[src/rtl/mult_div_unit.sv]
// Sequential signed 32x32 multiply (radix-2 Booth) and divide (restoring) unit
// feeding the MIPS HI/LO registers; 33 edges from start to done for either op.
//
// state  | meaning
// IDLE   | waiting for mult_start/div_start
// MULT   | Booth iterations, counter counts 32 down to 1
// DIV    | restoring-division iterations on magnitudes
// FIX    | commit product, or sign-corrected quotient/remainder
// DONE   | one-cycle done strobe (div_zero too on a zero divisor)
module mult_div_unit (
    input  logic        clk,
    input  logic        reset,
    input  logic        mult_start,
    input  logic        div_start,
    input  logic [31:0] op_a,
    input  logic [31:0] op_b,
    output logic [31:0] hi_out,
    output logic [31:0] lo_out,
    output logic        done,
    output logic        busy,
    output logic        div_zero
);

    typedef enum logic [2:0] {S_IDLE, S_MULT, S_DIV, S_FIX, S_DONE} state_t;

    state_t      r_state;
    state_t      w_next;
    logic [5:0]  r_cnt;
    logic [32:0] r_acc_hi;
    logic [31:0] r_acc_lo;
    logic        r_qm1;
    logic [31:0] r_opnd;
    logic        r_is_div;
    logic        r_sign_q;
    logic        r_sign_r;
    logic        r_dz;
    logic [31:0] r_hi_out;
    logic [31:0] r_lo_out;

    logic        w_b_zero;
    logic        w_dz_start;
    logic [31:0] w_mag_a;
    logic [31:0] w_mag_b;
    logic [32:0] w_opnd_sx;
    logic [32:0] w_booth_sum;
    logic [32:0] w_shift;
    logic [33:0] w_trial;
    logic        w_trial_ok;
    logic [31:0] w_quo_fix;
    logic [31:0] w_rem_fix;

    assign w_b_zero   = (op_b == 32'd0);
    assign w_dz_start = !mult_start && div_start && w_b_zero;
    // 0x80000000 negates to itself, which is the correct unsigned magnitude
    assign w_mag_a    = op_a[31] ? (~op_a + 32'd1) : op_a;
    assign w_mag_b    = op_b[31] ? (~op_b + 32'd1) : op_b;

    assign w_opnd_sx  = {r_opnd[31], r_opnd};

    always_comb begin
        w_booth_sum = r_acc_hi;
        case ({r_acc_lo[0], r_qm1})
            2'b01:   w_booth_sum = r_acc_hi + w_opnd_sx;
            2'b10:   w_booth_sum = r_acc_hi - w_opnd_sx;
            default: w_booth_sum = r_acc_hi;
        endcase
    end

    // The partial remainder stays below the divisor, so 33 bits hold the shift
    assign w_shift    = {r_acc_hi[31:0], r_acc_lo[31]};
    assign w_trial    = {1'b0, w_shift} - {2'b00, r_opnd};
    assign w_trial_ok = ~w_trial[33];

    assign w_quo_fix  = r_sign_q ? (~r_acc_lo + 32'd1) : r_acc_lo;
    assign w_rem_fix  = r_sign_r ? (~r_acc_hi[31:0] + 32'd1) : r_acc_hi[31:0];

    always_ff @(posedge clk) begin
        if (reset) r_state <= S_IDLE;
        else       r_state <= w_next;
    end

    always_comb begin
        w_next = r_state;
        case (r_state)
            S_IDLE: begin
                if (mult_start)                 w_next = S_MULT;
                else if (div_start && !w_b_zero) w_next = S_DIV;
                else if (div_start)             w_next = S_DONE;
            end
            S_MULT:  if (r_cnt == 6'd1) w_next = S_FIX;
            S_DIV:   if (r_cnt == 6'd1) w_next = S_FIX;
            S_FIX:   w_next = S_DONE;
            S_DONE:  w_next = S_IDLE;
            default: w_next = S_IDLE;
        endcase
    end

    always_comb begin
        busy     = (r_state == S_MULT) || (r_state == S_DIV) || (r_state == S_FIX);
        done     = (r_state == S_DONE);
        div_zero = (r_state == S_DONE) && r_dz;
    end

    assign hi_out = r_hi_out;
    assign lo_out = r_lo_out;

    always_ff @(posedge clk) begin
        if (reset) begin
            r_cnt    <= 6'd0;
            r_acc_hi <= 33'd0;
            r_acc_lo <= 32'd0;
            r_qm1    <= 1'b0;
            r_opnd   <= 32'd0;
            r_is_div <= 1'b0;
            r_sign_q <= 1'b0;
            r_sign_r <= 1'b0;
            r_dz     <= 1'b0;
            r_hi_out <= 32'd0;
            r_lo_out <= 32'd0;
        end else begin
            case (r_state)
                S_IDLE: begin
                    r_dz <= w_dz_start;
                    if (mult_start) begin
                        r_acc_hi <= 33'd0;
                        r_acc_lo <= op_b;
                        r_qm1    <= 1'b0;
                        r_opnd   <= op_a;
                        r_cnt    <= 6'd32;
                        r_is_div <= 1'b0;
                    end else if (div_start && !w_b_zero) begin
                        r_acc_hi <= 33'd0;
                        r_acc_lo <= w_mag_a;
                        r_opnd   <= w_mag_b;
                        r_sign_q <= op_a[31] ^ op_b[31];
                        r_sign_r <= op_a[31];
                        r_cnt    <= 6'd32;
                        r_is_div <= 1'b1;
                    end
                end
                S_MULT: begin
                    r_acc_hi <= {w_booth_sum[32], w_booth_sum[32:1]};
                    r_acc_lo <= {w_booth_sum[0], r_acc_lo[31:1]};
                    r_qm1    <= r_acc_lo[0];
                    r_cnt    <= r_cnt - 6'd1;
                end
                S_DIV: begin
                    r_acc_hi <= w_trial_ok ? w_trial[32:0] : w_shift;
                    r_acc_lo <= {r_acc_lo[30:0], w_trial_ok};
                    r_cnt    <= r_cnt - 6'd1;
                end
                S_FIX: begin
                    if (r_is_div) begin
                        r_hi_out <= w_rem_fix;
                        r_lo_out <= w_quo_fix;
                    end else begin
                        r_hi_out <= r_acc_hi[31:0];
                        r_lo_out <= r_acc_lo;
                    end
                end
                default: ;
            endcase
        end
    end

endmodule

[config.mk]
export PLATFORM = ihp-sg13g2
export DESIGN_NAME = mult_div_unit
export DESIGN_NICKNAME = d
export VERILOG_FILES = /design/src/rtl/mult_div_unit.sv
export SDC_FILE = /design/constraint.sdc
export NUM_CORES = 1
export LEC_CHECK = 0
export ABC_CLOCK_PERIOD_IN_PS = 11200
export BUFFER_PORTS_ARGS = -buffer_cell sg13g2_buf_2
export CAP_MARGIN = 20
export CORE_UTILIZATION = 50
export CTS_CLUSTER_DIAMETER = 100
export DETAILED_ROUTE_END_ITERATION = 16
export PLACE_DENSITY_LB_ADDON = 0.15
export SETUP_SLACK_MARGIN = 0.5
export SKIP_LAST_GASP = 1
export SYNTH_ARGS = -nofsm -noshare
export SYNTH_HDL_FRONTEND = slang
export SYNTH_SLANG_ARGS = --single-unit
[constraint.sdc]
create_clock -name clk -period 11.2 [get_ports clk]
set_input_delay 2.24 -clock clk [delete_from_list [all_inputs] [get_ports clk]]
set_output_delay 2.24 -clock clk [all_outputs]
set_load 0.05 [all_outputs]
[ihp-sg13g2_excerpts/config.mk]
# Some lines of ihp-sg13g2/config.mk
# A value set with ?= is a default, which the design's own settings replace.
export DONT_USE_CELLS += \
sg13g2_lgcp_1 \
sg13g2_sighold \
sg13g2_slgcp_1 \
sg13g2_dfrbp_2
export IO_PLACER_V ?= Metal2
export IO_PLACER_H ?= Metal3
export CORE_MARGIN ?= 17.5
export PLACE_DENSITY ?= 0.65
export MIN_ROUTING_LAYER    ?= Metal2
export MAX_ROUTING_LAYER    ?= Metal5
[ihp-sg13g2_excerpts/tech.lef]
# Some lines of ihp-sg13g2/lef/sg13g2_tech.lef
LAYER Metal1
  TYPE ROUTING ;
  DIRECTION HORIZONTAL ;
  PITCH 0.42 ;
  WIDTH 0.16 ;
END Metal1
LAYER Metal2
  TYPE ROUTING ;
  DIRECTION VERTICAL ;
  PITCH 0.48 ;
  WIDTH 0.20 ;
END Metal2
LAYER Metal3
  TYPE ROUTING ;
  DIRECTION HORIZONTAL ;
  PITCH 0.42 ;
  WIDTH 0.20 ;
END Metal3
LAYER Metal4
  TYPE ROUTING ;
  DIRECTION VERTICAL ;
  PITCH 0.48 ;
  WIDTH 0.20 ;
END Metal4
LAYER Metal5
  TYPE ROUTING ;
  DIRECTION HORIZONTAL ;
  PITCH 0.42 ;
  WIDTH 0.20 ;
END Metal5
# Some lines of ihp-sg13g2/lef/sg13g2_stdcell.lef
SITE CoreSite
  CLASS CORE ;
  SIZE 0.48 BY 3.78 ;
END CoreSite
[ihp-sg13g2_excerpts/setRC.tcl]
# Some lines of ihp-sg13g2/setRC.tcl
# kohm/um and pF/um, for estimates until the routed wires are extracted.
set_layer_rc -layer Metal2 -resistance 2.53519E-03 -capacitance 1.69121E-04
set_layer_rc -layer Metal3 -resistance 1.54329E-03 -capacitance 1.82832E-04
set_layer_rc -layer Metal4 -resistance 6.31424E-04 -capacitance 1.66454E-04
set_layer_rc -layer Metal5 -resistance 6.84051E-04 -capacitance 8.57431E-05
set_wire_rc -signal -resistance 2.07259E-03 -capacitance 1.73072E-04
set_wire_rc -clock -resistance 2.48603E-03 -capacitance 1.44812E-04
[ihp-sg13g2_excerpts/cells.lib]
/* Parts of the Liberty data used for synthesis and timing (excerpt, values as in the source).
   Cells: for some kinds of gate, the type with the most total area after synthesis (run 1). It also
   covers part of the worst setup path after layout (run 1). Some of that path's arcs have their
   delay table, with only the index points near the path's slews and loads. The other tables are
   samples, cut to their first index points. Everything else is left out. */
/* ihp-sg13g2/lib/sg13g2_stdcell_typ_1p20V_25C.lib */
library (sg13g2_stdcell_typ_1p20V_25C) {
  delay_model : table_lookup;
  capacitive_load_unit (1,pf);
  leakage_power_unit : "1pW";
  time_unit : "1ns";
  voltage_unit : "1V";
  nom_temperature : 25;
  nom_voltage : 1.2;
  operating_conditions (sg13g2_stdcell_typ_1p20V_25C) {
    process : 1;
    temperature : 25;
    voltage : 1.2;
  }
  power_lut_template (POWER_7x7ds1) {
    variable_1 : input_transition_time;
    variable_2 : total_output_net_capacitance;
  }
  lu_table_template (TIMING_DELAY_7x7ds1) {
    variable_1 : input_net_transition;
    variable_2 : total_output_net_capacitance;
  }
  power_lut_template (passive_POWER_7x1ds1) {
    variable_1 : input_transition_time;
  }
  cell (sg13g2_buf_1) {
    area : 7.2576;
    pin (X) {
      direction : "output";
      function : "A";
      timing () {
        related_pin : "A";
        timing_sense : positive_unate;
        timing_type : combinational;
        cell_rise (TIMING_DELAY_7x7ds1) {
          index_1 ("0.0966, 0.174, 0.3294");
          index_2 ("0.0234, 0.039");
          values ( \
            "0.149228, 0.192875", \
            "0.170779, 0.214343", \
            "0.202704, 0.246186" \
          );
        }
      }
    }
    pin (A) {
      direction : "input";
      capacitance : 0.00226339;
      rise_capacitance : 0.00229273;
      fall_capacitance : 0.00223405;
    }
  }
  cell (sg13g2_buf_2) {
    area : 9.072;
    pin (X) {
      direction : "output";
      function : "A";
      timing () {
        related_pin : "A";
        timing_sense : positive_unate;
        timing_type : combinational;
        cell_fall (TIMING_DELAY_7x7ds1) {
          index_1 ("0.0186, 0.0966");
          index_2 ("0.001, 0.0468");
          values ( \
            "0.0610477, 0.122568", \
            "0.0973287, 0.160149" \
          );
        }
      }
    }
    pin (A) {
      direction : "input";
      capacitance : 0.00261926;
      rise_capacitance : 0.002663;
      fall_capacitance : 0.00257552;
    }
  }
  cell (sg13g2_dfrbpq_1) {
    area : 48.9888;
    cell_leakage_power : 510.516;
    pin (Q) {
      direction : "output";
      function : "IQ";
    }
    pin (CLK) {
      direction : "input";
      capacitance : 0.00276968;
      rise_capacitance : 0.00296935;
      fall_capacitance : 0.00253673;
      internal_power () {
        rise_power (passive_POWER_7x1ds1) {
          index_1 ("0.0186, 0.0966, 0.174");
          values ( \
            "0.0110468, 0.0106605, 0.0106869" \
          );
        }
      }
    }
    pin (D) {
      direction : "input";
      capacitance : 0.00141962;
      rise_capacitance : 0.00140953;
      fall_capacitance : 0.00142972;
    }
    pin (RESET_B) {
      direction : "input";
      capacitance : 0.00508666;
      rise_capacitance : 0.00509659;
      fall_capacitance : 0.00507838;
    }
    ff (IQ,IQN) {
      clear : "RESET_B'";
      clocked_on : "CLK";
      next_state : "D";
    }
  }
  cell (sg13g2_nand2_2) {
    area : 10.8864;
    pin (Y) {
      direction : "output";
      function : "!(A*B)";
      timing () {
        related_pin : "B";
        timing_sense : negative_unate;
        timing_type : combinational;
        cell_fall (TIMING_DELAY_7x7ds1) {
          index_1 ("0.0966, 0.174");
          index_2 ("0.001, 0.0468, 0.078");
          values ( \
            "0.0573555, 0.170153, 0.237361", \
            "0.0707263, 0.201703, 0.271956" \
          );
        }
      }
    }
    pin (A) {
      direction : "input";
      capacitance : 0.00559162;
      rise_capacitance : 0.00568422;
      fall_capacitance : 0.00549903;
    }
    pin (B) {
      direction : "input";
      capacitance : 0.00571313;
      rise_capacitance : 0.00595231;
      fall_capacitance : 0.00547395;
    }
  }
  cell (sg13g2_nor2_1) {
    area : 7.2576;
    cell_leakage_power : 82.9235;
    pin (Y) {
      direction : "output";
      function : "!(A+B)";
      timing () {
        related_pin : "A";
        timing_sense : negative_unate;
        timing_type : combinational;
        cell_fall (TIMING_DELAY_7x7ds1) {
          index_1 ("0.0186, 0.0966, 0.174, 0.3294");
          index_2 ("0.001, 0.0234, 0.039");
          values ( \
            "0.025147, 0.0766595, 0.111257", \
            "0.0514367, 0.123247, 0.160424", \
            "0.0665129, 0.158645, 0.202051", \
            "0.0866908, 0.21205, 0.267323" \
          );
        }
      }
      internal_power () {
        related_pin : "B";
        rise_power (POWER_7x7ds1) {
          index_1 ("0.0186, 0.0966");
          index_2 ("0.001, 0.0234, 0.039");
          values ( \
            "0.00214703, 0.00254861, 0.00255102", \
            "0.00206685, 0.00230515, 0.00233929" \
          );
        }
      }
    }
    pin (A) {
      direction : "input";
      capacitance : 0.00304068;
      rise_capacitance : 0.00301218;
      fall_capacitance : 0.00306918;
    }
    pin (B) {
      direction : "input";
      capacitance : 0.00291906;
      rise_capacitance : 0.00299277;
      fall_capacitance : 0.00284534;
    }
  }
  cell (sg13g2_or3_1) {
    area : 12.7008;
    pin (X) {
      direction : "output";
      function : "(A+B+C)";
      timing () {
        related_pin : "C";
        timing_sense : positive_unate;
        timing_type : combinational;
        cell_rise (TIMING_DELAY_7x7ds1) {
          index_1 ("0.0186, 0.0966");
          index_2 ("0.039, 0.0648, 0.108");
          values ( \
            "0.165827, 0.23746, 0.356866", \
            "0.203109, 0.274635, 0.393988" \
          );
        }
      }
    }
    pin (A) {
      direction : "input";
      capacitance : 0.00259423;
      rise_capacitance : 0.00260481;
      fall_capacitance : 0.00258366;
    }
    pin (B) {
      direction : "input";
      capacitance : 0.00252763;
      rise_capacitance : 0.00256438;
      fall_capacitance : 0.00249088;
    }
    pin (C) {
      direction : "input";
      capacitance : 0.00240308;
      rise_capacitance : 0.00249939;
      fall_capacitance : 0.00230678;
    }
  }
  cell (sg13g2_xnor2_1) {
    area : 14.5152;
    cell_leakage_power : 194.767;
    pin (Y) {
      direction : "output";
      function : "!(A^B)";
    }
    pin (A) {
      direction : "input";
      capacitance : 0.00562179;
      rise_capacitance : 0.00565498;
      fall_capacitance : 0.0055886;
    }
    pin (B) {
      direction : "input";
      capacitance : 0.00508831;
      rise_capacitance : 0.00510961;
      fall_capacitance : 0.00506701;
    }
  }
}
## After elaboration in Yosys (flattened, before gate mapping)

Index checks and enable logic that the tools add are counted.

- Bits in registers: 175
- Input bits: 68
- Output and inout bits: 67
- Word-level logic and storage cells: 87

- $add $sub $neg: 8
- Equality and inequality tests: 11
- Mux-type cells: 28
- Bitwise logic cells: 7
- Reductions and logical operators: 21

Operators with widths:

| operator | count |
|---|---|
| 32-bit two-way mux | 10 |
| 32-bit by 1-bit adder with 32-bit output, second input constant | 4 |
| 32-bit NOT | 4 |
| 33-bit two-way mux | 3 |
| 33-bit case mux with 3 select lines | 1 |
| 32-bit case mux with 3 select lines | 1 |
| 33-bit case mux with 2 select lines | 1 |
| 33-bit by 32-bit subtractor with 34-bit output | 1 |
| 33-bit adder | 1 |
| 33-bit subtractor | 1 |
| 32-bit zero test | 1 |
| 3-bit two-way mux | 4 |
| 6-bit two-way mux | 2 |
| 6-bit case mux with 2 select lines | 1 |
| 2-bit AND reduction | 5 |
| 3-bit case mux with 3 select lines | 1 |
| 3-bit by 2-bit equality test with 1-bit output, second input constant | 2 |
| 6-bit by 1-bit equality test with 1-bit output, second input constant | 1 |
| 2-bit nonzero test | 3 |
| 6-bit by 1-bit subtractor with 6-bit output, second input constant | 1 |
| 1-bit logical AND | 4 |
| 4-bit != test, second input constant | 1 |
| 3-bit by 1-bit equality test with 1-bit output, second input constant | 1 |
| 3-bit equality test, second input constant | 1 |
| other kinds (15) | 20 |

## Depth between registers and ports, before layout

Gate-level depths: netlist (run 1).

- Depth in word-level cells: 6
- Mapped depth: 31
- Depth with buffers taken out: 21

## Least setup slack after synthesis (run 1)

OpenSTA, ideal clock, no wires.

- Path type: input to register
- Start: input port op_b[1]
- End: register r_cnt[1]
- Library setup time: 0.130 ns
- Arrival: 5.294 ns
- Required time: 11.070 ns
- Slack: 5.776 ns
- Stages on the path: 31
- Buffers on the path: 11
- Cell sequence: buf_4 -> nor4_2 -> nand3_1 -> buf_4 -> or4_1 -> buf_2 -> or4_1 -> buf_2 -> nor3_1 -> nand2b_2 -> nor3_2 -> nand2b_1 -> or3_1 -> buf_4 -> or4_1 -> buf_2 -> or3_1 -> buf_2 -> or3_1 -> buf_4 -> nor3_2 -> nand2b_1 -> buf_4 -> nand2_2 -> nor3_2 -> or3_1 -> buf_4 -> buf_8 -> o21ai_1 -> nor2b_1 -> nor3_1

- Longest elaborated chain between the ends: 5

RTL lines:

| what | line | text |
|---|---|---|
| from (decl) | 16 | `input logic [31:0] op_b,` |
| 32-bit zero test | 52 | `assign w_b_zero = (op_b == 32'd0);` |
| 1-bit zero test | 131 | `end else if (div_start && !w_b_zero) begin` |
| 1-bit logical AND | 131 |  |
| 3-bit != test (no line) | - |  |
| 2-bit AND reduction (no line) | - |  |
| to (signal assigned) | 145 | `r_cnt <= r_cnt - 6'd1;` |
| to (signal assigned) | 150 | `r_cnt <= r_cnt - 6'd1;` |
| to (decl) | 28 | `logic [5:0] r_cnt;` |

Every way passes these cells.
A chain may end at the register's enable or synchronous reset.

## Worst setup path in the final report (run 1)

- Start: input port op_b[1]
- End: register r_acc_lo[6]

- Longest elaborated chain between the ends: 5

RTL lines:

| what | line | text |
|---|---|---|
| 32-bit zero test | 52 |  |
| 1-bit zero test | 131 |  |
| 1-bit logical AND | 131 |  |
| 3-bit != test (no line) | - |  |
| 2-bit AND reduction (no line) | - |  |
| to (signal assigned) | 126 | `r_acc_lo <= op_b;` |
| to (signal assigned) | 133 | `r_acc_lo <= w_mag_a;` |
| to (signal assigned) | 143 | `r_acc_lo <= {w_booth_sum[0], r_acc_lo[31:1]};` |
| to (decl) | 30 | `logic [31:0] r_acc_lo;` |

Every way passes these cells.

## Use of the excerpt's cells after synthesis (run 1)

Instances and area:

| cell | count | area of all instances (sq um) |
|---|---|---|
| dfrbpq_1 | 175 | 8,573.0 |
| nor2_1 | 398 | 2,888.5 |
| xnor2_1 | 191 | 2,772.4 |
| buf_1 | 255 | 1,850.7 |
| buf_2 | 56 | 508.0 |
| or3_1 | 13 | 165.1 |
| nand2_2 | 1 | 10.9 |
| types not in the excerpt (32) | 1,441 | 14,167.4 |
| total | 2,530 | 30,936.0 |

## Slew, load and delay along the final worst setup path (run 1)

Loads are pin plus wire capacitance. Wire resistance can move a delay away from a plain table lookup.

- Path type: input to register
- Arrival at the input port: 2.2400 ns

Arcs:

| cell | arc | edge in and out | wire delay to the input (ns) | input transition (ns) | output load (pF) | arc delay (ns) |
|---|---|---|---|---|---|---|
| buf_2 | A to X | fall to fall | 0.0001 | 0.0001 | 0.0209 | 0.0790 |
| nor4_2 | A to Y | fall to rise | 0.0001 | 0.0433 | 0.0160 | 0.2095 |
| nand3_1 | C to Y | rise to fall | 0.0002 | 0.1887 | 0.0204 | 0.2339 |
| or4_1 | B to X | fall to fall | 0.0002 | 0.1962 | 0.0168 | 0.2941 |
| or4_1 | D to X | fall to fall | 0.0002 | 0.0886 | 0.0200 | 0.2378 |
| nor3_1 | B to Y | fall to rise | 0.0002 | 0.1001 | 0.0171 | 0.2428 |
| nand2b_2 | B to Y | rise to fall | 0.0004 | 0.2441 | 0.0156 | 0.1198 |
| nor3_2 | C to Y | fall to rise | 0.0002 | 0.0912 | 0.0095 | 0.1074 |
| nand2b_1 | B to Y | rise to fall | 0.0001 | 0.1021 | 0.0131 | 0.1203 |
| or3_1 | C to X | fall to fall | 0.0002 | 0.0929 | 0.0152 | 0.1876 |
| or4_1 | D to X | fall to fall | 0.0001 | 0.0712 | 0.0111 | 0.1975 |
| or3_1 | C to X | fall to fall | 0.0001 | 0.0667 | 0.0099 | 0.1602 |
| or3_1 | C to X | fall to fall | 0.0000 | 0.0537 | 0.0153 | 0.1731 |
| nor3_2 | C to Y | fall to rise | 0.0003 | 0.0714 | 0.0111 | 0.1087 |
| nand2b_1 | A_N to Y | rise to rise | 0.0001 | 0.1082 | 0.0243 | 0.1570 |
| nand2_2 | B to Y | rise to fall | 0.0003 | 0.1105 | 0.0105 | 0.0838 |
| nor3_2 | C to Y | fall to rise | 0.0001 | 0.0761 | 0.0074 | 0.0929 |
| or3_1 | C to X | rise to rise | 0.0000 | 0.0884 | 0.0416 | 0.2063 |
| buf_1 | A to X | rise to rise | 0.0003 | 0.1745 | 0.0330 | 0.1975 |
| buf_1 | A to X | rise to rise | 0.0006 | 0.1408 | 0.0296 | 0.1786 |
| buf_1 | A to X | rise to rise | 0.0005 | 0.1270 | 0.0338 | 0.1865 |
| nor2_1 | A to Y | rise to fall | 0.0001 | 0.1435 | 0.0033 | 0.0693 |
| nor3_1 | C to Y | fall to rise | 0.0000 | 0.0439 | 0.0037 | 0.0876 |

- Arrival: 5.9757 ns
- Required time: 11.4467 ns
- Slack: 5.4710 ns

==> flow_results.org, run 1 <==
** Status
- The run finished, with violations left.
- The final reports fail on fanout limit.

** Global routing
- Gr ovfl total :: 0
- GR Util All Layers :: between 10% and 20%
- Global-route wire length before repair :: roughly 110000 um
- Antenna violations before repair :: 0
- Pin count of the biggest net entering global routing :: 17
- The via count of the first global-routing pass came to roughly 17000.

** Timing
- Clock tree skew after final layout :: about 9.9 ps
- Pin slew with the least headroom to its limit :: approximately 510 ps
- Share of the cycle needed by the critical path after routing :: between 50% and 60%
- Measured against its own limit, the worst slew margin works out to approximately 79%.
- Achievable frequency :: about 170 MHz
- Setup repair after global routing missed its margin :: no
- Final count of pins violating max slew :: 0
- Hold Vio Cnt, Final :: 0
- Clock period minus worst slack :: between 5000 and 6000 ps
- In the final timing run, aggregate negative setup slack is 0 ps.
- Setup violations remaining at the end of the flow were counted as 0.
- Number of max-fanout violations in the final report :: 1

** Finish
- Final standard cell count with taps included and fillers excluded :: between 2000 and 3000
- The layout has between 3000 and 4000 filler cells.
- At the end of the flow, the number of nets in the layout was roughly 2900.
- Most common library cell in the layout ignoring fill and taps :: sg13g2_nor2_1
- Synth-to-Final Area Change :: 9.37%
- Highest-count cells in the layout ignoring fill and taps :: 398 x sg13g2_nor2_1, 263 x sg13g2_a21oi_1, 236 x sg13g2_buf_1
- Diode insertion count for antenna repair :: 0
- Cells with a size suffix above 1 make up roughly 7.4% of the layout.

** Floorplanning
- The region available for standard cell placement spans between 60000 and 70000 um2.
- Full die area :: approximately 81000 um2
- Once the floorplan was initialized, standard cells occupied between 50% and 60% of the core.
- between 100 and 150 I/O pins were placed.
- Height of the die :: between 200 and 300 um
- Overall die width :: ~280 um
- For this floorplan the total number of well-tap instances is 0.
- After floorplanning, the core was divided into 65 placement rows.

** Setup path
- The largest single stage delay on the critical path is 290 ps.
- At the worst endpoint, the required time is between 10000 and 15000 ps.
- STA classifies the critical path startpoint as an input port.
- Counting stages on the worst path, the most repeated cell is sg13g2_or3_1.
- For the worst flop-to-flop path, the logic depth is 25.
- Setup crit end kind :: flip-flop
- Worst EP arrival :: 5980 ps
- The worst setup path is of the in2reg kind.
- Reg-to-reg setup timing slack :: 6570 ps
- The startpoint identified for the worst register-to-register timing path is r_acc_lo[0]$_SDFFE_PP0P_.
- In this run the critical register-to-register path is captured at r_acc_hi[31]$_SDFFE_PP0P_.
- Critical Path Source :: op_b[1]
- Critical path cell sequence :: buf_2 -> nor4_2 -> nand3_1 -> or4_1 -> or4_1 -> nor3_1 -> nand2b_2 -> nor3_2 -> nand2b_1 -> or3_1 -> or4_1 -> or3_1 -> or3_1 -> nor3_2 -> nand2b_1 -> nand2_2 -> nor3_2 -> or3_1 -> buf_1 -> buf_1 -> buf_1 -> nor2_1 -> nor3_1
- Critical-path maximum fanout :: 8
- Among all stages on the critical path, the largest delay is contributed by sg13g2_or4_1.
- In this run the worst setup path terminates at r_acc_lo[6]$_SDFFE_PP0P_.

** Drt
- For this run, design rule violations remaining after detail routing come to 0.
- Summed over all nets, wire length on Metal4 after detailed routing comes to approximately 4000 um.
- The highest metal layer carrying signal wires in the routed design is Metal5.
- In the detailed route, the total length drawn on Metal3 is roughly 32000 um.
- Detailed-routing wirelength on Metal2 :: around 35000 um
- For this block, the via count after detailed routing is approximately 17000.
- Via/cell ratio :: between 6 and 7
- Antenna violation net count after detailed routing :: 0
- For this block, the initial DRC count from the detailed router was ~1200.
- Wires add up to between 70000 and 80000 um.
- Detailed-routing iteration count for the pre-antenna-repair pass :: 5
- After detailed routing, the average wire length per cell comes to roughly 26 um.

** Synthesis
- Netlist cell types :: 39
- Post-Synthesis Cells :: between 2000 and 3000
- Sequential share of the synthesized area :: roughly 28%
- Netlist area before placement :: 30900 um2
- Synth Register Bits :: 175
- For this run, the number of Yosys warnings is 1.
- Average size of a mapped cell :: between 10 and 15 um2
- Most common flop cell mapped by yosys :: sg13g2_dfrbpq_1

** Clock network
- Resized cells post-CTS :: 0
- Total clock buffers created by CTS :: 49
- CTS clock-pin slew for the worst setup and hold paths :: roughly 30 ps
- For this design, the sink count on the clock tree is 175.
- Root cell of the clock tree :: sg13g2_buf_8
- The longest clock path from root to sink contains 3 buffers.
- Post CTS Setup Buffer Count :: 0
- TritonCTS clock tree :: built
- Buffers inserted to repair hold after CTS numbered 0.
- The H-tree was split into 5 levels.
- Insertion delay of the later-clocked pin in the worst-skew pair :: between 300 and 400 ps

** Place
- Last weighted congestion value of the routability-driven placer :: 0.516
- Detail Placement HPWL :: 58000 um
- Number of input and output port buffers inserted :: between 100 and 150
- Number of instances in the placed design :: approximately 2700

** Job
- Across the run, the number of max-cap violations was 0.

** Pwr
- Total design power :: between 4 and 5 mW
- The worst-case IR drop observed on VDD is 2.80 mV.
- Power per standard cell area :: 124 nW/um2
- The analysis attributes to cell leakage a power of 1810 nW.

** Hold path
- The startpoint identified for the worst hold timing path is hi_out[17]$_SDFFE_PP0P_.
- Class of the tightest hold or removal check :: reg2reg
-- Yosys cell counts (2+ instances only) --
cell               n  area share (%)
sg13g2_nor4_2      5            0.35
sg13g2_a21oi_2     2           0.094
sg13g2_dfrbpq_1  175              28
sg13g2_and4_1      3            0.14
sg13g2_nand2_1   201             4.7
sg13g2_nand4_1    16            0.56
sg13g2_nor3_1    108             3.2
sg13g2_o21ai_1   197             5.8
sg13g2_a21oi_1   263             7.7
sg13g2_a22oi_1    82             2.9
sg13g2_xnor2_1   191             9.0
sg13g2_nand3_1    61             1.8
sg13g2_inv_1      71             1.2
sg13g2_or2_1      29            0.85
sg13g2_buf_8       6            0.46
sg13g2_nor3_2      8            0.42
sg13g2_nor2_1    398             9.3
sg13g2_nand3b_1    6            0.25
sg13g2_a21o_1     35             1.4
sg13g2_a221oi_1   44             2.1
sg13g2_xor2_1     96             4.5
sg13g2_nand2b_2    4            0.19
sg13g2_or3_1      13            0.53
sg13g2_buf_2      56             1.6
sg13g2_mux2_1      9            0.53
sg13g2_and2_1     36             1.1
sg13g2_nor4_1     19            0.67
sg13g2_and3_1      7            0.29
sg13g2_nor2b_1    39             1.1
sg13g2_nand2b_1   54             1.6
sg13g2_buf_1     255             6.0
sg13g2_or4_1      12            0.56
sg13g2_buf_4      23             1.1
-- cells by family after synthesis --
group                  share of synthesized area [%]
multiplexers                                   0.528
flip-flops                                      27.7
buffers and inverters                           10.6
AND/OR/NAND/NOR                                 27.8
XOR/XNOR                                        13.5
other                                         0.0235
AO/OA/AOI/OAI                                   20.0
-- registers in the layout, summed over array words and instances, names as in the netlist, 3 cells and up --
| signal | cells |
|---|---|
| r_cnt | 6 |
| lo_out | 32 |
| r_opnd | 32 |
| r_state | 3 |
| r_acc_hi | 33 |
| r_acc_lo | 32 |
| hi_out | 32 |
-- worst max-delay path, delay by kind of cell --
kind          cells  cell delay (ps)
buf+inv           4              650
simple gates     19             3090
-- area by class of cell --
| class | instances | area [um2] | share of cell area, % |
|---|---|---|---|
| clock buffer | 49 | 1500 | 4.45 |
| clock inverter | 15 | 81.6 | 0.241 |
| inverter | 71 | 386 | 1.14 |
| multi-input combinational | 1942 | 19100 | 56.4 |
| sequential | 175 | 8570 | 25.3 |
| tie | 175 | 1270 | 3.75 |
| timing repair buffer | 370 | 2930 | 8.65 |
-- how the worst min path moves through the flow --
stage | cells past startpoint | endpoint | slack, ps
after floorplan | 2 | r_dz$_SDFFE_PP0P_ | 270
after global placement | 2 | hi_out[19]$_SDFFE_PP0P_ | 280
after detailed placement | 2 | hi_out[17]$_SDFFE_PP0P_ | 290
after CTS | 2 | hi_out[17]$_SDFFE_PP0P_ | 290
after global routing | 2 | hi_out[17]$_SDFFE_PP0P_ | 300
final | 2 | hi_out[17]$_SDFFE_PP0P_ | 290
-- stage by stage --
stage	setup WS, ps	hold WS [ps]	utilization [%]	area [um2]
3_5_place_dp	5140	285	52.9	32300
2_1_floorplan	5780	272	-	32200
5_1_grt	5210	304	55.5	33800
6_report	5470	288	55.5	33800
4_1_cts	5560	292	55.5	33800
3_3_place_gp	5270	282	52.9	32300
-- per-layer routing --
metal | vias to the layer above | track usage [%]
Metal1 | 8893 | -
Metal2 | 7968 | 28.6
Metal3 | 612 | 18.4
Metal4 | 6 | 0.609
Metal5 | - | 0
-- report_power, final --
group / internal (mW) / switching [mW]
registers: 1.08 / 0.147
logic: 0.898 / 1.42
clock network: 0.429 / 0.226
total: 2.41 / 1.80
Note: power is estimated with default switching activity, not from simulation.
==> inputs of run 2 (changes only) <==
--- a/config.mk
+++ b/config.mk
@@ -5,7 +5,8 @@
 export SDC_FILE = /design/constraint.sdc
 export NUM_CORES = 1
 export LEC_CHECK = 0
-export ABC_CLOCK_PERIOD_IN_PS = 11200
+export ABC_AREA = 1
+export ABC_CLOCK_PERIOD_IN_PS = 4600
 export BUFFER_PORTS_ARGS = -buffer_cell sg13g2_buf_2
 export CAP_MARGIN = 20
 export CORE_UTILIZATION = 50
==> constraint.sdc (replaced) <==
create_clock -name clk -period 4.6 [get_ports clk]
set_input_delay 0.92 -clock clk [delete_from_list [all_inputs] [get_ports clk]]
set_output_delay 0.92 -clock clk [all_outputs]
set_load 0.05 [all_outputs]
==> run 2 against run 1 <==
The run still ends with fanout limit unresolved; clock-buffer cell count did not move; combinational power rose by 110%; area after synthesis down 10%; first-iteration DRC count decreased by 19%; clock skew rose by 7.1 ps; setup slack lost 5200 ps; register-to-register slack worse by 6000 ps; hold slack got worse by 2.5 ps; critical path depth rose by 24.
==> flow_results.org, run 2 <==
** Setup path
- The worst setup path is launched from an input port.
- Longest individual stage delay on the worst path :: ~160 ps
- The critical path in this run is classified as in2reg.
- STA puts the critical path data required time at around 4900 ps.
- Worst EP arrival :: 4610 ps
- Slowest cell on crit path :: sg13g2_nand2b_2
- The cell that appears most often on the critical path is sg13g2_buf_1.
- Setup crit end kind :: flip-flop
- Critical-path maximum fanout :: 3
- The startpoint identified for the worst register-to-register timing path is r_opnd[0]$_SDFFE_PP0P_.
- Critical Path Source :: op_b[1]

** Floorplanning
- The floorplan step set the die height to ~270 um.
- Once the floorplan was initialized, standard cells occupied between 50% and 60% of the core.
- Ports :: approximately 140
- The floorplan has between 60 and 70 rows.
- The die covers 73200 um2.
- The floorplan step set the die width to about 270 um.
- Tap cells :: 0
- The core region is between 50000 and 60000 um2.

** Finish
- Largest reg by FF count :: r_acc_hi
- Area of the multi-input gates :: 15600 um2
- Leaving out fill and tap cells, the most frequent cell in the layout is sg13g2_a21oi_1.
- After the last flow step, the layout net total stands at around 2800.
- Fraction of final layout cells with drive strength greater than 1 :: ~15%
- Across the whole layout, storage elements account for about 8600 um2.
- Synth-to-Final Area Change :: 18.8%
- 0 antenna diodes ended up in the layout.
- At the end of the flow the core is filled with cells to 60.8%.
- In the layout the commonest cells are 341 x sg13g2_a21oi_1, 303 x sg13g2_buf_1, 248 x sg13g2_o21ai_1.
- Final standard cell count with taps included and fillers excluded :: between 2000 and 3000
- The register with the most flip-flops in the layout has 33 of them.
- Filler cell count :: slightly above 3000

** Hold path
- The tightest min-delay check is of the reg2reg type.
- The startpoint identified for the worst hold timing path is r_sign_r$_SDFFE_PP0P_.

** Timing
- Setup TNS :: 0 ps
- Number of max-fanout violations in the final report :: 1
- On the final layout, the worst clock skew is approximately 17 ps.
- Count of endpoints failing setup in the final report :: 0
- Final Worst Setup Slack :: around 250 ps
- For the pin with the worst max-slew slack, the measured transition is approximately 460 ps.
- The final count of pins violating max slew was 0.
- Setup repair after global routing missed its margin :: yes
- Derived from the worst setup path, the maximum achievable clock frequency is ~230 MHz.
- Relative max-transition margin :: approximately 82%
- The worst path needs roughly 4400 ps of the cycle, external delays included.
- Hold Vio Cnt, Final :: 0
- The final critical path takes up 94.6% of the cycle.

** Global routing
- In the global route stage, overall resource usage came out at 11.1%.
- Pin count of the biggest net entering global routing :: 17
- GR Util Metal4 :: less than 1%
- In this run the most used layer during global routing was Metal2.
- Global routing consumed, on the Metal2 layer, 27.0% of the routing resources.
- For this run, global-route usage on Metal3 was measured as between 10% and 20%.
- For this run the aggregate overflow at the end of global routing stands at 0.
- The initial antenna violation count is 0.
- The via count of the first global-routing pass came to 15100.
- The first global-routing pass estimated a little under 100000 um of wire.

** Drt
- Via/cell ratio :: roughly 6.0
- The first detailed-routing pass took 5 iterations.
- DRT Wirelength :: approximately 67000 um
- Detailed Route Iter0 Violations :: roughly 960
- Detailed routing inserted a total of roughly 16000 vias.
- After detailed routing, the number of remaining DRC violations is 0.
- Wire length per cell after detailed routing :: 24.6 um
- Antenna violation net count after detailed routing :: 0

** Synthesis
- Number of synthesis warnings :: 1
- The share of synthesized area in the top cell type comes to between 30% and 40%.
- The synthesized design spends more area on one cell type than any other, namely sg13g2_dfrbpq_1.
- Synthesis instantiated 37 different standard cells from the library.
- Synth Register Bits :: roughly 180
- Commonest cells post-synth :: 354 x sg13g2_a21oi_1, 248 x sg13g2_o21ai_1, 243 x sg13g2_nand2_1
- Counting every instance in the synthesized netlist gives around 2200.
- Averaged over all synthesized cells, the footprint is around 13 um2.
- Most common flop cell mapped by yosys :: sg13g2_dfrbpq_1
- After synthesis, the cell types taking the most area are sg13g2_dfrbpq_1 31%, sg13g2_a21oi_1 12%, sg13g2_o21ai_1 8.1%.
- Count leader, synth :: sg13g2_a21oi_1
- The cell area that synthesis handed to floorplanning was 27700 um2.
- Sequential share of the synthesized area :: between 30% and 40%

** Clock network
- Clock net sink count :: between 150 and 200
- The H-tree was split into 5 levels.
- CTS clock-pin slew for the worst setup and hold paths :: approximately 30 ps
- TritonCTS clock tree :: built
- The clock reaches the later pin of the worst-skew pair after approximately 390 ps.
- Clk buf depth :: 3
- The number of hold buffers added after CTS was 0.
- The tree is rooted in a sg13g2_buf_8.
- Buffers inserted during clock tree synthesis total 49.

** Job
- Max-capacitance violation count :: 0

** Place
- The congestion estimate from routability-driven global placement came to approximately 0.54.
- Before CTS, the worst setup slack after placement is between 60 and 70 ps.
- The wire-length estimate of the detail-placed layout is 49900 um.
- The number of placed instances, taps included, is 2459.
- Number of input and output port buffers inserted :: about 130

** Status
- The final reports fail on fanout limit.
- Run status :: complete, but fails checks

** Pwr
- In this run the power density over the cells is slightly below 300 nW/um2.
- The worst-case IR drop observed on VDD is between 8 and 9 mV.
- In this run the static leakage power is about 1500 nW.
[run 2: cell count changes after synthesis, moves of 51 or more]
cell | before | now
sg13g2_nor2_1 | 398 | 158
sg13g2_buf_1 | 255 | 146
sg13g2_inv_1 | 71 | 178
sg13g2_a21oi_1 | 263 | 354
sg13g2_nor3_1 | 108 | 29
sg13g2_xor2_1 | 96 | 19
sg13g2_a22oi_1 | 82 | 19
sg13g2_o21ai_1 | 197 | 248
[run 2: worst paths after layout]
kind	endpoint	slack [ps]	cells after the start
setup / recovery	r_opnd[9]$_SDFFE_PP0P_	250	47
hold / removal	r_sign_r$_SDFFE_PP0P_	290	2
setup reg to reg	r_acc_hi[20]$_SDFFE_PP0P_	600	49
hold reg to reg	r_sign_r$_SDFFE_PP0P_	290	2
[run 2: layer usage]
layer	share of wire (%)	wire, um
Metal5	0.10	67
Metal2	51	34000
Metal3	42	28300
Metal4	6.3	4210
[run 2: kinds of logic (layout without fill, tap and decap cells)]
| family | Yosys count | in the layout | synth area share (%) |
|---|---|---|---|
| AO/OA/AOI/OAI | 712 | 712 | 25.0 |
| AND/OR/NAND/NOR | 707 | 707 | 21.7 |
| buffers and inverters | 430 | 763 | 13.6 |
| flip-flops | 175 | 175 | 30.9 |
| XOR/XNOR | 169 | 169 | 8.84 |
| other | 1 | 175 | 0.0262 |
[run 2: repair_timing]
item,4_1_cts,5_1_grt
resized for setup,1,146
gates cloned,0,0
setup buffers,3,175
pin swaps,0,61
endpoints found under the setup margin,13,108
[run 2: worst max-delay path, delay by kind of cell]
family                 cells  cell delay [ps]
AO/OA/AOI/OAI              3              270
buffers and inverters     37             2560
XOR/XNOR                   1               90
AND/OR/NAND/NOR            6              730
[run 2: stage by stage]
step | power [mW] | hold WS (ps) | instance area (um2)
after floorplan | 6.62 | 266 | 29000
after global placement | 7.12 | 278 | 29000
after global routing | 10.1 | 312 | 33000
after CTS | 8.84 | 288 | 30700
after detailed placement | 7.20 | 278 | 29000
final | 9.50 | 285 | 33000
[run 2: area by class of cell]
type / count / share of cell area, %
Multi-Input combinational cell: 1588 / 47.3
Sequential cell: 175 / 26.0
Timing Repair Buffer: 477 / 13.8
Clock buffer: 49 / 4.56
Inverter: 222 / 4.25
Tie cell: 175 / 3.85
Clock inverter: 15 / 0.248
[run 2: power by group]
part | internal, mW | switching (mW)
logic | 1.95 | 2.90
clock network | 1.04 | 0.560
registers | 2.67 | 0.372
==> inputs of run 3 (changes only) <==
--- a/config.mk
+++ b/config.mk
@@ -9,7 +9,9 @@
 export ABC_CLOCK_PERIOD_IN_PS = 4600
 export BUFFER_PORTS_ARGS = -buffer_cell sg13g2_buf_2
 export CAP_MARGIN = 20
-export CORE_UTILIZATION = 50
+export CELL_PAD_IN_SITES_DETAIL_PLACEMENT = 1
+export CELL_PAD_IN_SITES_GLOBAL_PLACEMENT = 1
+export CORE_UTILIZATION = 43
 export CTS_CLUSTER_DIAMETER = 100
 export DETAILED_ROUTE_END_ITERATION = 16
 export PLACE_DENSITY_LB_ADDON = 0.15
==> run 3 against run 2 <==
The run still ends with fanout limit unresolved; maximum frequency decreased by 5.1%; register-to-register slack got worse by 580 ps; clock power about the same; clock skew decreased by 9.8 ps; largest cell class unchanged; highest routed layer unchanged.
==> flow_results.org, run 3 (synthesized netlist as in run 2, its figures left out) <==
** Status
- Run status :: complete, but fails checks
- The checks that failed: fanout limit.

** Global routing
- Pin count of the biggest net entering global routing :: 17
- Number of global-route vias before repair :: ~16000
- GR Util All Layers :: 10.7%
- Antenna violations before repair :: 0
- Gr ovfl total :: 0
- The first global-routing pass estimated 107000 um of wire.

** Timing
- The smallest clock period supported by the final layout is computed as between 4000 and 5000 ps.
- Count of endpoints failing setup in the final report :: 0
- Of the available clock period, the critical path in the final layout requires 99.7%.
- Setup repair after global routing missed its margin :: yes
- Final count of pins violating max slew :: 0
- Clock skew on the completed layout was measured at 7.19 ps.
- Setup TNS :: 0 ps
- Relative max-transition margin :: roughly four fifths
- For the pin with the worst max-slew slack, the measured transition is 459 ps.
- The number of max-fanout violations in the final report came to 1.
- Timing would allow up to around 220 MHz.
- The final count of hold timing violations is 0.

** Drt
- Detailed Route Iter0 Violations :: between 900 and 1000
- For this run, design rule violations remaining after detail routing come to 0.
- Via/cell ratio :: just under 6
- Dividing the detail-routed wire length by the instance count gives 27.3 um.
- Overall via count from detail_route :: roughly 16000
- The first TritonRoute pass finished after 5 iterations.
- Wires add up to 73300 um.
- Once detail routing completed, the nets flagged for antenna violations numbered 0.

** Floorplanning
- Full die area :: 83500 um2
- Ports :: about 140
- For this configuration, the core starts out at a cell density of roughly 44%.
- Core Area :: 63200 um2
- During tapcell insertion the tool placed 0 well taps.
- Overall die width :: slightly below 300 um
- The die is 289 um tall.
- Row generation in the floorplan step produced 66 rows.

** Pwr
- Internal power contribution :: about 5.9 mW
- Reported leakage power :: about 1800 nW
- Power spread over the standard cell area amounts to approximately 300 nW/um2.
- Register share of total power :: 30.5%
- Part of the total power dissipated in the clock network :: approximately 16%
- The analysis attributes to net switching a power of 4.09 mW.
- Combinational cells account for between 50% and 60% of the total power.
- Maximum VDD drop :: slightly above 10 mV
- Net switching is around two fifths of the power.

** Setup path
- The slowest stage of the critical path is the sg13g2_dfrbpq_2 cell.
- Longest individual stage delay on the worst path :: 260 ps
- Kind of launch point of the worst setup path :: flip-flop
- Data on the critical path is required at its endpoint by about 5000 ps.
- Setup crit end kind :: flip-flop
- The critical path is of the reg2reg type.
- Critical Path Most Common Cell :: sg13g2_buf_1
- Along the worst path, the maximum fanout reaches 6.
- Worst EP arrival :: 4850 ps

** Finish
- Highest-count cells in the layout ignoring fill and taps :: 317 x sg13g2_a21oi_1, 272 x sg13g2_buf_1, 248 x sg13g2_o21ai_1
- Area used by sequential logic in the layout :: about 8600 um2
- Count of nets after finishing :: around 2700
- The multi-input combinational cells in the finished layout cover a total of 15700 um2.
- The register with the most flip-flops in the final layout is r_acc_hi.
- Counting the fill cells in the layout gives ~4600.
- The repair_antennas step left the layout with diodes totalling 0.
- Fraction of final layout cells with drive strength greater than 1 :: between 10% and 20%
- The library cell used most frequently in the layout, excluding fill and tap cells, is sg13g2_a21oi_1.
- Synth-to-Final Area Change :: 20.4%
- Max FFs per register :: 33
- Fraction of the core area covered by cells at the end of the flow :: 52.8%

** Clock network
- Clock net sink count :: 175
- In this run the deepest clock path goes through 3 buffers.
- TritonCTS built the clock tree.
- CTS clock-pin slew for the worst setup and hold paths :: roughly 30 ps
- For the worst-skew pair, the clock arrives at the later sink with an insertion delay of approximately 390 ps.
- Number of H-tree branching levels :: 5
- Root cell of the clock tree :: sg13g2_buf_8
- Counting the buffers created by CTS gives roughly 50.

** Place
- The HPWL after detailed placement is 55900 um.
- Input and output buffers added on the ports amount to between 100 and 150.
- The congestion estimate from routability-driven global placement came to approximately 0.53.

** Job
- Max-capacitance violation count :: 0

** Hold path
- Class of the tightest hold or removal check :: reg2reg
run 3: cell types whose count changed in the layout (fill, tap and decap cells not counted), sizes merged:
cell  delta
buf     -17
run 3: routing by layer:
layer	wire [um]	GRT usage (%)	vias up
Metal1	-	-	8183
Metal4	2930	0.245	4
Metal3	30400	16.6	347
Metal5	28	0	-
Metal2	39900	27.0	7436
run 3: power groups by stage:
stage | Clock, mW | Combinational (mW) | Sequential (mW)
after global routing | 1.69 | 5.88 | 3.11
after floorplan | 0 | 3.70 | 2.91
final | 1.60 | 5.35 | 3.06
after detailed placement | 0 | 4.30 | 3.06
after global placement | 0 | 4.19 | 3.05
after CTS | 1.62 | 4.34 | 3.05
run 3: final timing paths:
check	startpoint	endpoint	slack (ps)	cells past startpoint
setup / recovery	r_opnd[1]$_SDFFE_PP0P_	r_acc_hi[8]$_SDFFE_PP0P_	20	51
setup reg to reg	r_opnd[1]$_SDFFE_PP0P_	r_acc_hi[8]$_SDFFE_PP0P_	20	51
hold / removal	r_sign_r$_SDFFE_PP0P_	r_sign_r$_SDFFE_PP0P_	290	2
hold reg to reg	r_sign_r$_SDFFE_PP0P_	r_sign_r$_SDFFE_PP0P_	290	2
run 3: layout make-up:
cell class,instances,share of cell area [%]
multi-input cells,1588,47.1
flip-flops and latches,175,25.7
repair buffers,460,14.4
clock buffers,49,4.50
inverters,222,4.25
tie cells,175,3.80
clock inverters,15,0.244
run 3: through the flow:
step           power, mW  cells  worst slack, ps  cell area (um2)  hold WS (ps)
2_1_floorplan       6.62   2368              783            29000           266
3_3_place_gp        7.24   2462              198            29100           277
3_5_place_dp        7.36   2462            -6.10            29100           282
4_1_cts             9.00   2532              487            30700           291
5_1_grt             10.7   2684             -261            33400           309
6_report            10.0   2684             15.6            33400           291
run 3: repair_timing:
action	CTS	global route
setup buffers	6	152
endpoints found under the setup margin	35	113
pin swaps	3	72
resized for setup	11	210
hold endpoints to repair	0	0
hold buffers	0	0
run 3: critical path, delay by kind of cell, from the launching register on:
| family | cells | cell delay [ps] |
|---|---|---|
| buffers and inverters | 37 | 3030 |
| AND/OR/NAND/NOR | 8 | 620 |
| AO/OA/AOI/OAI | 5 | 400 |
| flip-flops | 1 | 260 |
| XOR/XNOR | 1 | 120 |
